## config.mk

```make
export PLATFORM = asap7
export DESIGN_NAME = write_resp_router
export DESIGN_NICKNAME = d
export VERILOG_FILES = /design/src/rtl/write_resp_router.sv
export SDC_FILE = /design/constraint.sdc
export NUM_CORES = 1
export LEC_CHECK = 0
export BUFFER_PORTS_ARGS = -buffer_cell BUFx4_ASAP7_75t_R
export CORE_UTILIZATION = 24
export CORNER = WC
export DETAILED_ROUTE_END_ITERATION = 12
export PLACE_DENSITY_LB_ADDON = 0.2
export SYNTH_ARGS = -nofsm -noshare
export SYNTH_HDL_FRONTEND = slang
export SYNTH_SLANG_ARGS = --single-unit
export TNS_END_PERCENT = 100
```

## constraint.sdc

```tcl
# times in ps, capacitances in fF
create_clock -name clk -period 550 [get_ports clk]
set_clock_uncertainty 5 [all_clocks]
set_input_delay 110 -clock clk [delete_from_list [all_inputs] [get_ports clk]]
set_output_delay 110 -clock clk [all_outputs]
set_load 0.5 [all_outputs]
```

## src/rtl/write_resp_router.sv

```systemverilog
// write_resp_router
//   Routes AXI write responses (B channel) from two slaves to two masters.
//   One response is in flight at a time: a slave is granted in IDLE
//   (round-robin on ties), its B beat is steered to the master selected by
//   bid[0], and the grant is held until the B handshake completes.
//
// Ports
//   clk, rst                 clock, asynchronous active-low reset
//   s0_*/s1_*                B channel from slave 0/1 (bid, bresp, bvalid in; bready out)
//   m0_*/m1_*                B channel to master 0/1 (bid, bresp, bvalid out; bready in)
//   busy                     high while a grant is held
//   grant_slave              index of the granted slave (valid while busy)
//   resp_count               completed B handshakes, wraps silently
module write_resp_router #(
    parameter int ID_W  = 1,
    parameter int CNT_W = 8
) (
    input  logic              clk,
    input  logic              rst,

    input  logic [ID_W-1:0]   s0_bid,
    input  logic [1:0]        s0_bresp,
    input  logic              s0_bvalid,
    output logic              s0_bready,

    input  logic [ID_W-1:0]   s1_bid,
    input  logic [1:0]        s1_bresp,
    input  logic              s1_bvalid,
    output logic              s1_bready,

    output logic [ID_W-1:0]   m0_bid,
    output logic [1:0]        m0_bresp,
    output logic              m0_bvalid,
    input  logic              m0_bready,

    output logic [ID_W-1:0]   m1_bid,
    output logic [1:0]        m1_bresp,
    output logic              m1_bvalid,
    input  logic              m1_bready,

    output logic              busy,
    output logic              grant_slave,
    output logic [CNT_W-1:0]  resp_count
);

    typedef enum logic {IDLE, GRANT} state_t;

    state_t           state;
    logic             last_grant;
    logic             tgt;
    logic [ID_W-1:0]  bid_q;

    logic             sel_bvalid;
    logic [1:0]       sel_bresp;
    logic             sel_bready;
    logic             handshake;

    // Granted slave's B beat and target master's ready; zero outside GRANT
    // so every routed output falls to 0 as soon as state resets.
    always_comb begin
        sel_bvalid = 1'b0;
        sel_bresp  = '0;
        sel_bready = 1'b0;
        if (state == GRANT) begin
            sel_bvalid = grant_slave ? s1_bvalid : s0_bvalid;
            sel_bresp  = grant_slave ? s1_bresp  : s0_bresp;
            sel_bready = tgt ? m1_bready : m0_bready;
        end
    end

    assign handshake = sel_bvalid & sel_bready;

    always_comb begin
        m0_bvalid = 1'b0;
        m0_bresp  = '0;
        m0_bid    = '0;
        m1_bvalid = 1'b0;
        m1_bresp  = '0;
        m1_bid    = '0;
        s0_bready = 1'b0;
        s1_bready = 1'b0;
        if (state == GRANT) begin
            if (tgt) begin
                m1_bvalid = sel_bvalid;
                m1_bresp  = sel_bresp;
                m1_bid    = bid_q;
            end else begin
                m0_bvalid = sel_bvalid;
                m0_bresp  = sel_bresp;
                m0_bid    = bid_q;
            end
            if (grant_slave) s1_bready = sel_bready;
            else             s0_bready = sel_bready;
        end
    end

    assign busy = (state == GRANT);

    always_ff @(posedge clk or negedge rst) begin
        if (!rst) begin
            state       <= IDLE;
            last_grant  <= 1'b1;
            grant_slave <= 1'b0;
            tgt         <= 1'b0;
            bid_q       <= '0;
            resp_count  <= '0;
        end else begin
            case (state)
                IDLE: begin
                    if (s0_bvalid && (!s1_bvalid || last_grant)) begin
                        state       <= GRANT;
                        grant_slave <= 1'b0;
                        tgt         <= s0_bid[0];
                        bid_q       <= s0_bid;
                    end else if (s1_bvalid) begin
                        state       <= GRANT;
                        grant_slave <= 1'b1;
                        tgt         <= s1_bid[0];
                        bid_q       <= s1_bid;
                    end
                end
                GRANT: begin
                    if (handshake) begin
                        state      <= IDLE;
                        last_grant <= grant_slave;
                        resp_count <= resp_count + 1'b1;
                    end
                end
                default: state <= IDLE;
            endcase
        end
    end

endmodule

```

**Word level (Yosys, flattened, before mapping)**

Cells that the tools add are included.
W data, S select, Z words.

- Reductions and logical operators: 6
- $add $sub $neg: 1
- Bitwise operators: 2
- Muxes and demuxes: 27

Operators by type and width:

| operator | number |
|---|---|
| $mux W1 | 21 |
| $mux W2 | 5 |
| $add A8 B1 Y8 const B | 1 |
| $reduce_and A2 Y1 | 2 |
| $pmux W1 S2 | 1 |
| $reduce_bool A2 Y1 | 1 |
| $and A1 B1 Y1 | 1 |
| $logic_and A1 B1 Y1 | 1 |
| $logic_not A1 Y1 | 1 |
| $logic_or A1 B1 Y1 | 1 |
| $not A1 Y1 | 1 |

- Input port bits: 12
- Output and inout port bits: 20
- Flip-flop bits (word level): 12
- Logic and storage cells: 41

**Longest topological paths before layout**

Gate-level depths: netlist of run 1.

- Word-level depth: 5
- Mapped depth: 7
- Mapped depth without buffers: 5

**Worst setup path before layout of run 1**

OpenSTA, ideal clock, no wires.

- Path kind: register to register
- From: reg resp_count[1]
- To: reg resp_count[7]
- Path slack: 136.0 ps
- Cell stages (with the launch flop): 6
- Required time: 506.2 ps
- Arrival: 370.2 ps
- Library setup time: 38.8 ps
- Buffers on the path: 0
- Cells stage by stage: DFFASRHQNx1 -> OR3x1 -> OR3x1 -> OR5x2 -> NOR2x1 -> XNOR2x1

- Longest elaborated chain between the ends: 1

RTL lines:

| item | RTL line | text |
|---|---|---|
| start: declaration | 43 | `output logic [CNT_W-1:0] resp_count` |
| start signal: assignment | 126 | `resp_count <= resp_count + 1'b1;` |
| $add A8 B1 Y8 | 126 |  |

Every way passes these cells.
A chain may end at the register's enable or synchronous reset.

**Final worst setup path of run 1**

- From: reg state (netlist: busy)
- To: out m0_bvalid

- Longest elaborated chain between the ends: 3

RTL lines:

| item | RTL line | text |
|---|---|---|
| start: declaration | 48 | `state_t state;` |
| start signal: assignment | 101 | `state <= IDLE;` |
| start signal: assignment | 111 | `state <= GRANT;` |
| start signal: assignment | 116 | `state <= GRANT;` |
| $mux W1 | 64 | `if (state == GRANT) begin` |
| $mux W1 | 83 | `if (tgt) begin` |
| $mux W1 (*) | 82 | `if (state == GRANT) begin` |
| end: declaration | 33 | `output logic m0_bvalid,` |

Mark *: on every way between the ends. The rest lies on a longest branch, timed or not.

==> results of run 1 <==
path summary, 6_finish.rpt:
check,startpoint,endpoint,slack [ps],cells past startpoint
max,busy$_DFF_PN0_,m0_bvalid,81,3
min,rst,resp_count[1]$_DFFE_PN0P_,46,1
max reg2reg,resp_count[1]$_DFFE_PN0P_,resp_count[7]$_DFFE_PN0P_,118,5
min reg2reg,resp_count[7]$_DFFE_PN0P_,resp_count[7]$_DFFE_PN0P_,79,1
max in group asynchronous,rst,last_grant$_DFFE_PN1P_,456,1
min in group clk,resp_count[7]$_DFFE_PN0P_,resp_count[7]$_DFFE_PN0P_,79,1
flip-flops by register name (all words and copies together), names as in the netlist:
signal	flops
busy	1
bid_q	1
resp_count	8
grant_slave	1
last_grant	1
metal layers:
layer | wire length [µm] | vias to the layer above | share of wire (%) | GRT usage, %
M6 | 0 | 0 | 0 | 0
M1 | - | 321 | - | -
M5 | 19 | 0 | 9.1 | 2.66
M7 | 0 | - | 0 | 0
M2 | 71 | 419 | 34 | 6.68
M4 | 15 | 26 | 7.2 | 1.35
M3 | 102 | 46 | 49 | 7.42
worst max-delay path, stage by stage (launching register included):
cell	delay (ps)
DFFASRHQNx1	135
INVx1	71
AND3x1	53
BUFx4	35
cell families after synthesis:
kind of cell	after synthesis	share of synthesized area [%]
and+or+nand+nor	27	22.7
buffers and inverters	23	12.2
xor gates and xnor gates	6	9.25
AOI/OAI and AO/OA	13	12.5
other	2	0.816
DFF	12	42.4
through the flow:
stage	area [µm²]	power, µW
after floorplan	11.2	86.7
after global placement	15.2	112
after detailed placement	15.2	113
after CTS	15.4	123
after global routing	15.4	128
final	15.4	121
power by group through the flow:
stage | clock [µW] | sequential, µW | combinational, µW
4_1_cts | 10.7 | 44.2 | 68.4
3_5_place_dp | 0 | 44.8 | 68.1
6_report | 10.4 | 43.9 | 67.1
5_1_grt | 11.4 | 45.1 | 71.2
2_1_floorplan | 0 | 39.9 | 46.8
3_3_place_gp | 0 | 44.5 | 67.8
cell type report:
class,count,area (µm²),share of cell area (%)
sequential,12,4.55,29.5
tie,13,0.569,3.69
inverter,19,0.831,5.40
clock buffer,3,0.219,1.42
timing repair buffer,30,3.06,19.9
multi-input combinational,46,4.77,31.0
tap,48,1.40,9.09
cells in the final DEF, fill, tap and decap left out:
master	n
AND2x2	6
BUFx2	3
AOI22x1	1
NOR2x1	3
BUFx4	30
OA21x2	6
TIEHIx1	12
AO32x1	1
XNOR2x1	2
TIELOx1	1
INVx1	19
XNOR2x2	4
OR5x2	1
NAND2x1	4
OAI21x1	1
OR4x2	1
AO21x1	4
AND3x1	4
DFFASRHQNx1	12
OR3x1	8
==> flow_summary.json, run 1 <==
{
  "cellPowerDensity_nw_per_um2": 7890,
  "drc": 0,
  "chipWidth_um": 8.68,
  "io_pins": 32,
  "cts.reportedPaths.clkPinSlew_ps": 33,
  "grt_first_pass_wirelength_um": 349,
  "postRouteAntennaNets": 0,
  "critPathRequiredTime_ps": 435,
  "global_route.overflow_total": 0,
  "first_iter_violations": 12,
  "layout-drive-gt1-share_pct": 41.5,
  "core_um2": 43.0,
  "total_die_area_um2": 75.4,
  "fillers": 230,
  "synth_area_leaders": "DFFASRHQNx1 42%, INVx1 7.8%, OR3x1 6.5%, XNOR2x2 6.0%, OA21x2 5.7%",
  "post-synth-top-area-fraction_pct": 42.4,
  "hold_slack_ps": 46.0,
  "vias": 812,
  "timing.hold.worst.class": "in2async",
  "routed_wl_um": 209,
  "ctsHtreeMaxLevel": 1,
  "worst_skew_pair.late_latency_ps": 59,
  "post-synth-top-count-cell": "INVx1",
  "synth_top_cells_by_count": "19 x INVx1, 12 x DFFASRHQNx1, 8 x OR3x1",
  "worstSetupPathType": "reg2out",
  "place_inst": 168,
  "synth-async-reset-ratio_pct": 100,
  "layout-area-overhead-vs-synth_pct": 43.7,
  "globalRouteTotalUtil_pct": 3.69,
  "average_cell_area_after_synthesis_um2": 0.129,
  "cellLeakagePower_uw": 0.155,
  "final_period_minus_worst_setup_slack_ps": 469,
  "tritoncts": "built",
  "max_cap_viols": 0,
  "cts_post_setup_buffers_inserted": 0,
  "final_critical_path_setup_slack_ps": 80.9,
  "power.clock.fraction_pct": 8.6,
  "clk_root_buffer_cell": "BUFx2",
  "dr_wl_cell_um": 1.22,
  "fin_tns_setup_ps": 0,
  "fp-row-count": 24,
  "seq_area_frac_synth_pct": 42.4,
  "setup-violations-final": 0,
  "detailedPlacementHpwl_um": 174,
  "layout.core_utilization_pct": 35.8,
  "post-synth-top-area-cell": "DFFASRHQNx1",
  "finalMaxSlewViolations": 0,
  "worst_setup_path_end_kind": "output pin",
  "place_ws_ps": 116,
  "yosys_register_bits": 12,
  "max_transition_margin_pct": 65.2,
  "synth.lib_cells_used.distinct": 21,
  "grt_setup_unrepaired": "false",
  "setup.worst_path.start_class": "flop",
  "cts_sinks": 12,
  "vdd.ir_drop.worst_uv": 1020,
  "max_slew.worst_pin.slew_ps": 111,
  "final_weighted_congestion_in_routability_driven_placement": 0.474,
  "hold_viol": 0,
  "grt_max_degree": 13,
  "postSynthCellCount": 83,
  "postCtsResizedCells": 0,
  "critPathMaxFanout": 8,
  "min_period_over_period_pct": 85.3,
  "comb_power_share_pct": 55.3,
  "netlist_area_um2": 10.7,
  "starting_density_pct": 24.9,
  "yosysWarnings": 1,
  "total_switching_power_uw": 40.5,
  "grt_pass1_vias": 835,
  "ys.flop_type": "DFFASRHQNx1",
  "drt-vias-per-instance": 4.75,
  "crit_arrival_ps": 354,
  "switching_share_pct": 33.4,
  "count_of_nets_after_finishing": 137,
  "place.port_buffers": 30,
  "maxClockFrequency_ghz": 2.13,
  "outcome": "complete, no violations",
  "post_cts_hold_buffer_count": 0,
  "drtPass1Iterations": 2,
  "antenna-diode-count": 0,
  "cts_max_path_buffers": 2,
  "cts_inserted_buffers": 3,
  "cellInternalPower_uw": 80.7,
  "die_height_um": 8.68,
  "power.sequential.fraction_pct": 36.1,
  "post_layout_nonfiller_instances": 171
}
No activity file was read; power rests on OpenSTA's default activity.
==> inputs of run 2 (changes only) <==
- CORE_ASPECT_RATIO: unset -> 0.9
==> run 2 against run 1 <==
Against the previous run:
- cell count shrank 0.58%
- non-clock buffer count is the same
- routed wire length fell by 0.48%
- maximum frequency down 0.67%
- sequential share of layout area decreased by 0.22 points
- critical path depth is the same
- count of clock-buffer cells in the layout rose by 1
- critical endpoint is now m0_bresp[1]
- highest routed layer unchanged
==> flow_summary.json, run 2 (synthesis gave the netlist of run 1 again) <==
{
  "post_cts_hold_buffer_count": 0,
  "critPathRequiredTime_ps": 435,
  "fin_tns_setup_ps": 0,
  "total_die_area_um2": 75.4,
  "postCtsResizedCells": 0,
  "critPathMaxFanout": 8,
  "cellLeakagePower_uw": 0.158,
  "cts_sinks": 12,
  "worst_setup_path_end_kind": "output pin",
  "worstSetupPathType": "reg2out",
  "final_weighted_congestion_in_routability_driven_placement": 0.458,
  "place.port_buffers": 30,
  "io_pins": 32,
  "cts_post_setup_buffers_inserted": 0,
  "global_route.overflow_total": 0,
  "top_register": "resp_count",
  "cts.reportedPaths.clkPinSlew_ps": 36,
  "outcome": "complete, no violations",
  "grt_first_pass_wirelength_um": 322,
  "chipWidth_um": 9.04,
  "grt_max_degree": 13,
  "total_switching_power_uw": 41.0,
  "antenna-diode-count": 0,
  "power.clock.fraction_pct": 12.4,
  "switching_share_pct": 32.4,
  "min_period_over_period_pct": 85.9,
  "vias": 798,
  "final_period_minus_worst_setup_slack_ps": 472,
  "routed-wl-m4_um": 16,
  "hold_slack_ps": 42.4,
  "setup.worst_path.start_class": "flop",
  "cellInternalPower_uw": 85.4,
  "comb_power_share_pct": 53.1,
  "die_height_um": 8.34,
  "postRouteAntennaNets": 0,
  "post_layout_nonfiller_instances": 170,
  "hold_viol": 0,
  "grt_setup_unrepaired": "false",
  "grt_pass1_vias": 779,
  "cellPowerDensity_nw_per_um2": 8160,
  "place_inst": 166,
  "count_of_nets_after_finishing": 137,
  "wl_m2_um": 68,
  "cts_max_path_buffers": 2,
  "power.sequential.fraction_pct": 34.6,
  "detailedPlacementHpwl_um": 173,
  "fp-row-count": 23,
  "drt-vias-per-instance": 4.69,
  "final_design_area_no_fill_um2": 15.5,
  "tritoncts": "built",
  "globalRouteTotalUtil_pct": 3.55,
  "crit_arrival_ps": 357,
  "vdd.ir_drop.worst_uv": 1620,
  "drc": 0,
  "first_iter_violations": 45,
  "layout-drive-gt1-share_pct": 41.9,
  "leading_cell_types_in_the_layout_fill_and_taps_excluded": "30 x BUFx4, 19 x INVx1, 12 x DFFASRHQNx1, 12 x TIEHIx1, 8 x OR3x1",
  "setup-violations-final": 0,
  "finalMaxSlewViolations": 0,
  "layout.cells.most_common": "BUFx4",
  "max_cap_viols": 0,
  "max_transition_margin_pct": 64.2,
  "drtPass1Iterations": 2,
  "ctsHtreeMaxLevel": 1,
  "max_slew.worst_pin.slew_ps": 115,
  "routed_wl_um": 208,
  "wl_m3_um": 99,
  "timing.hold.worst.class": "in2async",
  "dpl_cell_area_um2": 15.1,
  "largest_register_ffs": 8,
  "layout-area-overhead-vs-synth_pct": 44.8,
  "worst_skew_pair.late_latency_ps": 61,
  "clk_root_buffer_cell": "BUFx2",
  "dr_wl_cell_um": 1.22,
  "core_um2": 43.3,
  "starting_density_pct": 24.8,
  "cts_inserted_buffers": 3,
  "power_uw": 127,
  "maxClockFrequency_ghz": 2.12
}
==> run 2: changes by cell type in the layout (fill, tap and decap cells not counted), sizes merged <==
cell | before | now
BUF | 33 | 34
==> run 2: power by group through the flow <==
stage                     Combinational [µW]  Sequential, µW  Clock [µW]
after floorplan                         46.8            39.9           0
after global placement                  67.8            44.5           0
after global routing                    70.8            45.0        16.6
after detailed placement                68.0            44.5           0
final                                   67.2            43.8        15.6
after CTS                               68.2            43.9        16.1
==> run 2: critical path: stages, from the launching register on <==
cell and delay (ps):
DFFASRHQNx1 137, INVx1 70, AND3x1 53, BUFx4 35
==> run 2: layout make-up <==
class,instances,area [µm²]
fillers,225,27.7
well taps,46,1.34
inverters,19,0.831
multi-input cells,46,4.77
clock buffers,4,0.394
flip-flops and latches,12,4.55
repair buffers,30,3.06
tie cells,13,0.569
==> run 2: final timing paths <==
check / depth (start not counted) / to / slack (ps) / startpoint
worst max-delay path: 3 / m0_bresp[1] / 78 / busy$_DFF_PN0_
worst min-delay path: 1 / resp_count[1]$_DFFE_PN0P_ / 42 / rst
worst max register to register: 5 / resp_count[7]$_DFFE_PN0P_ / 115 / resp_count[1]$_DFFE_PN0P_
worst min register to register: 1 / resp_count[7]$_DFFE_PN0P_ / 80 / resp_count[7]$_DFFE_PN0P_
max in group asynchronous: 1 / last_grant$_DFFE_PN1P_ / 459 / rst
min in group clk: 1 / resp_count[7]$_DFFE_PN0P_ / 80 / resp_count[7]$_DFFE_PN0P_
==> run 2: metal layers <==
layer | part of all wire, % | vias to the layer above | global-route usage, %
M7 | 0 | - | 0
M5 | 11 | 0 | 2.35
M2 | 33 | 403 | 6.35
M6 | 0 | 0 | 0
M1 | - | 322 | -
M4 | 7.7 | 27 | 1.96
M3 | 48 | 46 | 6.91
==> run 2: metrics by stage <==
step,setup WS [ps],utilization [%]
floorplan,136,-
global placement,122,35.0
detailed placement,118,35.0
CTS,74.1,35.9
global route,60.2,35.9
finish,77.7,35.9
==> inputs of run 3 (changes only) <==
- BUFFER_PORTS_ARGS: -buffer_cell BUFx4_ASAP7_75t_R -> -buffer_cell BUFx2_ASAP7_75t_R
- CORE_UTILIZATION: 24 -> 49
- RECOVER_POWER: unset -> 100
==> run 3 against run 2 <==
Against the previous run:
- first-iteration DRC count fell by 20%
- largest power group unchanged
- worst hold slack lost 0.55 ps
- combinational power down 14%
- count of clock-buffer cells in the layout unchanged
==> flow_summary.json, run 3 (synthesis gave the netlist of run 1 again) <==
{
  "outcome": "complete, no violations",
  "rr_startpoint": "resp_count[1]$_DFFE_PN0P_",
  "drt-vias-per-instance": 5.27,
  "global_route.overflow_total": 0,
  "finalMaxSlewViolations": 0,
  "drc": 0,
  "timing.rr.end": "resp_count[7]$_DFFE_PN0P_",
  "setup-violations-final": 0,
  "crit_arrival_ps": 348,
  "globalRouteTotalUtil_pct": 6.04,
  "hold_viol": 0,
  "leading_cell_types_in_the_layout_fill_and_taps_excluded": "33 x BUFx2, 19 x INVx1, 12 x DFFASRHQNx1, 12 x TIEHIx1, 8 x OR3x1",
  "dpl_cell_area_um2": 13.8,
  "critPathMaxFanout": 8,
  "postRouteAntennaNets": 0,
  "rr_worst_depth": 5,
  "final_weighted_congestion_in_routability_driven_placement": 0.466,
  "critPathRequiredTime_ps": 435,
  "layout-drive-gt1-share_pct": 41.9,
  "max_slew.worst_pin.slew_ps": 111,
  "grt_setup_unrepaired": "false",
  "worst_setup_path_end_kind": "output pin",
  "vias": 822,
  "drtPass1Iterations": 2,
  "chipWidth_um": 6.93,
  "wl_m3_um": 100,
  "max_transition_margin_pct": 65.4,
  "grt_pass1_vias": 818,
  "antenna-diode-count": 0,
  "routed_wl_um": 204,
  "reg2reg_setup_slack_ps": 126,
  "final_design_area_no_fill_um2": 14.2,
  "die_height_um": 6.44,
  "postCtsResizedCells": 0,
  "top_layer_reached_by_signal_wires": "M5",
  "worst_skew_pair.late_latency_ps": 60,
  "cts_post_setup_buffers_inserted": 0,
  "final_period_minus_worst_setup_slack_ps": 463,
  "clk_root_buffer_cell": "BUFx2",
  "count_of_nets_after_finishing": 137,
  "post_layout_nonfiller_instances": 156,
  "place.port_buffers": 30,
  "path_delay_family": "flip-flops",
  "cts_sinks": 12,
  "vdd.ir_drop.worst_uv": 2960,
  "setup.worst_path.start_class": "flop",
  "min_period_over_period_pct": 84.1,
  "layout.cells.most_common": "BUFx2",
  "fp-row-count": 16,
  "io_pins": 32,
  "first_iter_violations": 36,
  "grt_max_degree": 13,
  "tritoncts": "built",
  "cts_max_path_buffers": 2,
  "largest_register_ffs": 8,
  "layout-area-overhead-vs-synth_pct": 32.8,
  "top_register": "resp_count",
  "starting_density_pct": 51.0,
  "grt_first_pass_wirelength_um": 349,
  "worstSetupPathType": "reg2out",
  "cts.reportedPaths.clkPinSlew_ps": 36,
  "cellLeakagePower_uw": 0.131,
  "cellPowerDensity_nw_per_um2": 8260,
  "post_cts_hold_buffer_count": 0,
  "cp_slowest_stage_delay_ps": 136,
  "total_die_area_um2": 44.6,
  "fin_tns_setup_ps": 0,
  "place_inst": 152,
  "detailedPlacementHpwl_um": 169,
  "ctsHtreeMaxLevel": 1,
  "core_um2": 21.0,
  "cts_inserted_buffers": 3,
  "dr_wl_cell_um": 1.31,
  "max_cap_viols": 0,
  "wl_m2_um": 74,
  "crit_path_top_delay_cell": "DFFASRHQNx1",
  "maxClockFrequency_ghz": 2.16,
  "routed-wl-m4_um": 13,
  "crit_path_cell_trace": "INVx1 -> AND3x1 -> BUFx2",
  "timing.hold.worst.class": "in2async",
  "path_buf_inv": 2
}
-- run 3: metal layers --
layer | vias up | global-route usage [%]
M6 | 0 | 0
M2 | 421 | 12.4
M4 | 27 | 2.29
M3 | 53 | 12.0
M5 | 0 | 2.99
M1 | 321 | -
M7 | - | 0
-- run 3: stage by stage --
| step | hold slack (ps) | worst slack (ps) | power (µW) | util [%] |
|---|---|---|---|---|
| after floorplan | 62.2 | 136 | 86.7 | - |
| after global placement | 81.6 | 119 | 102 | 65.9 |
| after detailed placement | 83.6 | 119 | 103 | 65.9 |
| after CTS | 41.6 | 86.2 | 118 | 67.8 |
| after global routing | 40.2 | 69.9 | 123 | 67.8 |
| final | 41.8 | 87.5 | 117 | 67.8 |
-- run 3: layout make-up --
| type | count | area, µm² |
|---|---|---|
| Multi-Input combinational cell | 46 | 4.77 |
| Timing Repair Buffer | 30 | 2.19 |
| Clock buffer | 4 | 0.394 |
| Tie cell | 13 | 0.569 |
| Tap cell | 32 | 0.933 |
| Sequential cell | 12 | 4.55 |
| Fill cell | 131 | 6.77 |
| Inverter | 19 | 0.831 |
-- run 3: worst reg2reg max path, stage delays in order (launching register included) --
cell,delay (ps)
DFFASRHQNx1,120
OR3x1,59
OR3x1,53
OR5x2,97
NOR2x1,27
XNOR2x1,35
-- run 3: report_power, final --
| part | total (µW) | switching [µW] | internal (µW) |
|---|---|---|---|
| clock | 15.9 | 6.76 | 9.11 |
| sequential | 43.6 | 11.3 | 32.3 |
| combinational | 58.0 | 23.1 | 34.8 |
| total | 117 | 41.2 | 76.2 |
-- run 3: worst max-delay path by stage --
| stage | cells past startpoint | start | slack (ps) | endpoint |
|---|---|---|---|---|
| 2_1_floorplan | 5 | resp_count[1]$_DFFE_PN0P_ | 136 | resp_count[7]$_DFFE_PN0P_ |
| 3_3_place_gp | 6 | s1_bvalid | 119 | resp_count[2]$_DFFE_PN0P_ |
| 3_5_place_dp | 6 | s1_bvalid | 119 | resp_count[2]$_DFFE_PN0P_ |
| 4_1_cts | 3 | busy$_DFF_PN0_ | 86 | m0_bresp[0] |
| 5_1_grt | 3 | busy$_DFF_PN0_ | 70 | m0_bresp[0] |
| 6_report | 3 | busy$_DFF_PN0_ | 87 | m0_bresp[0] |
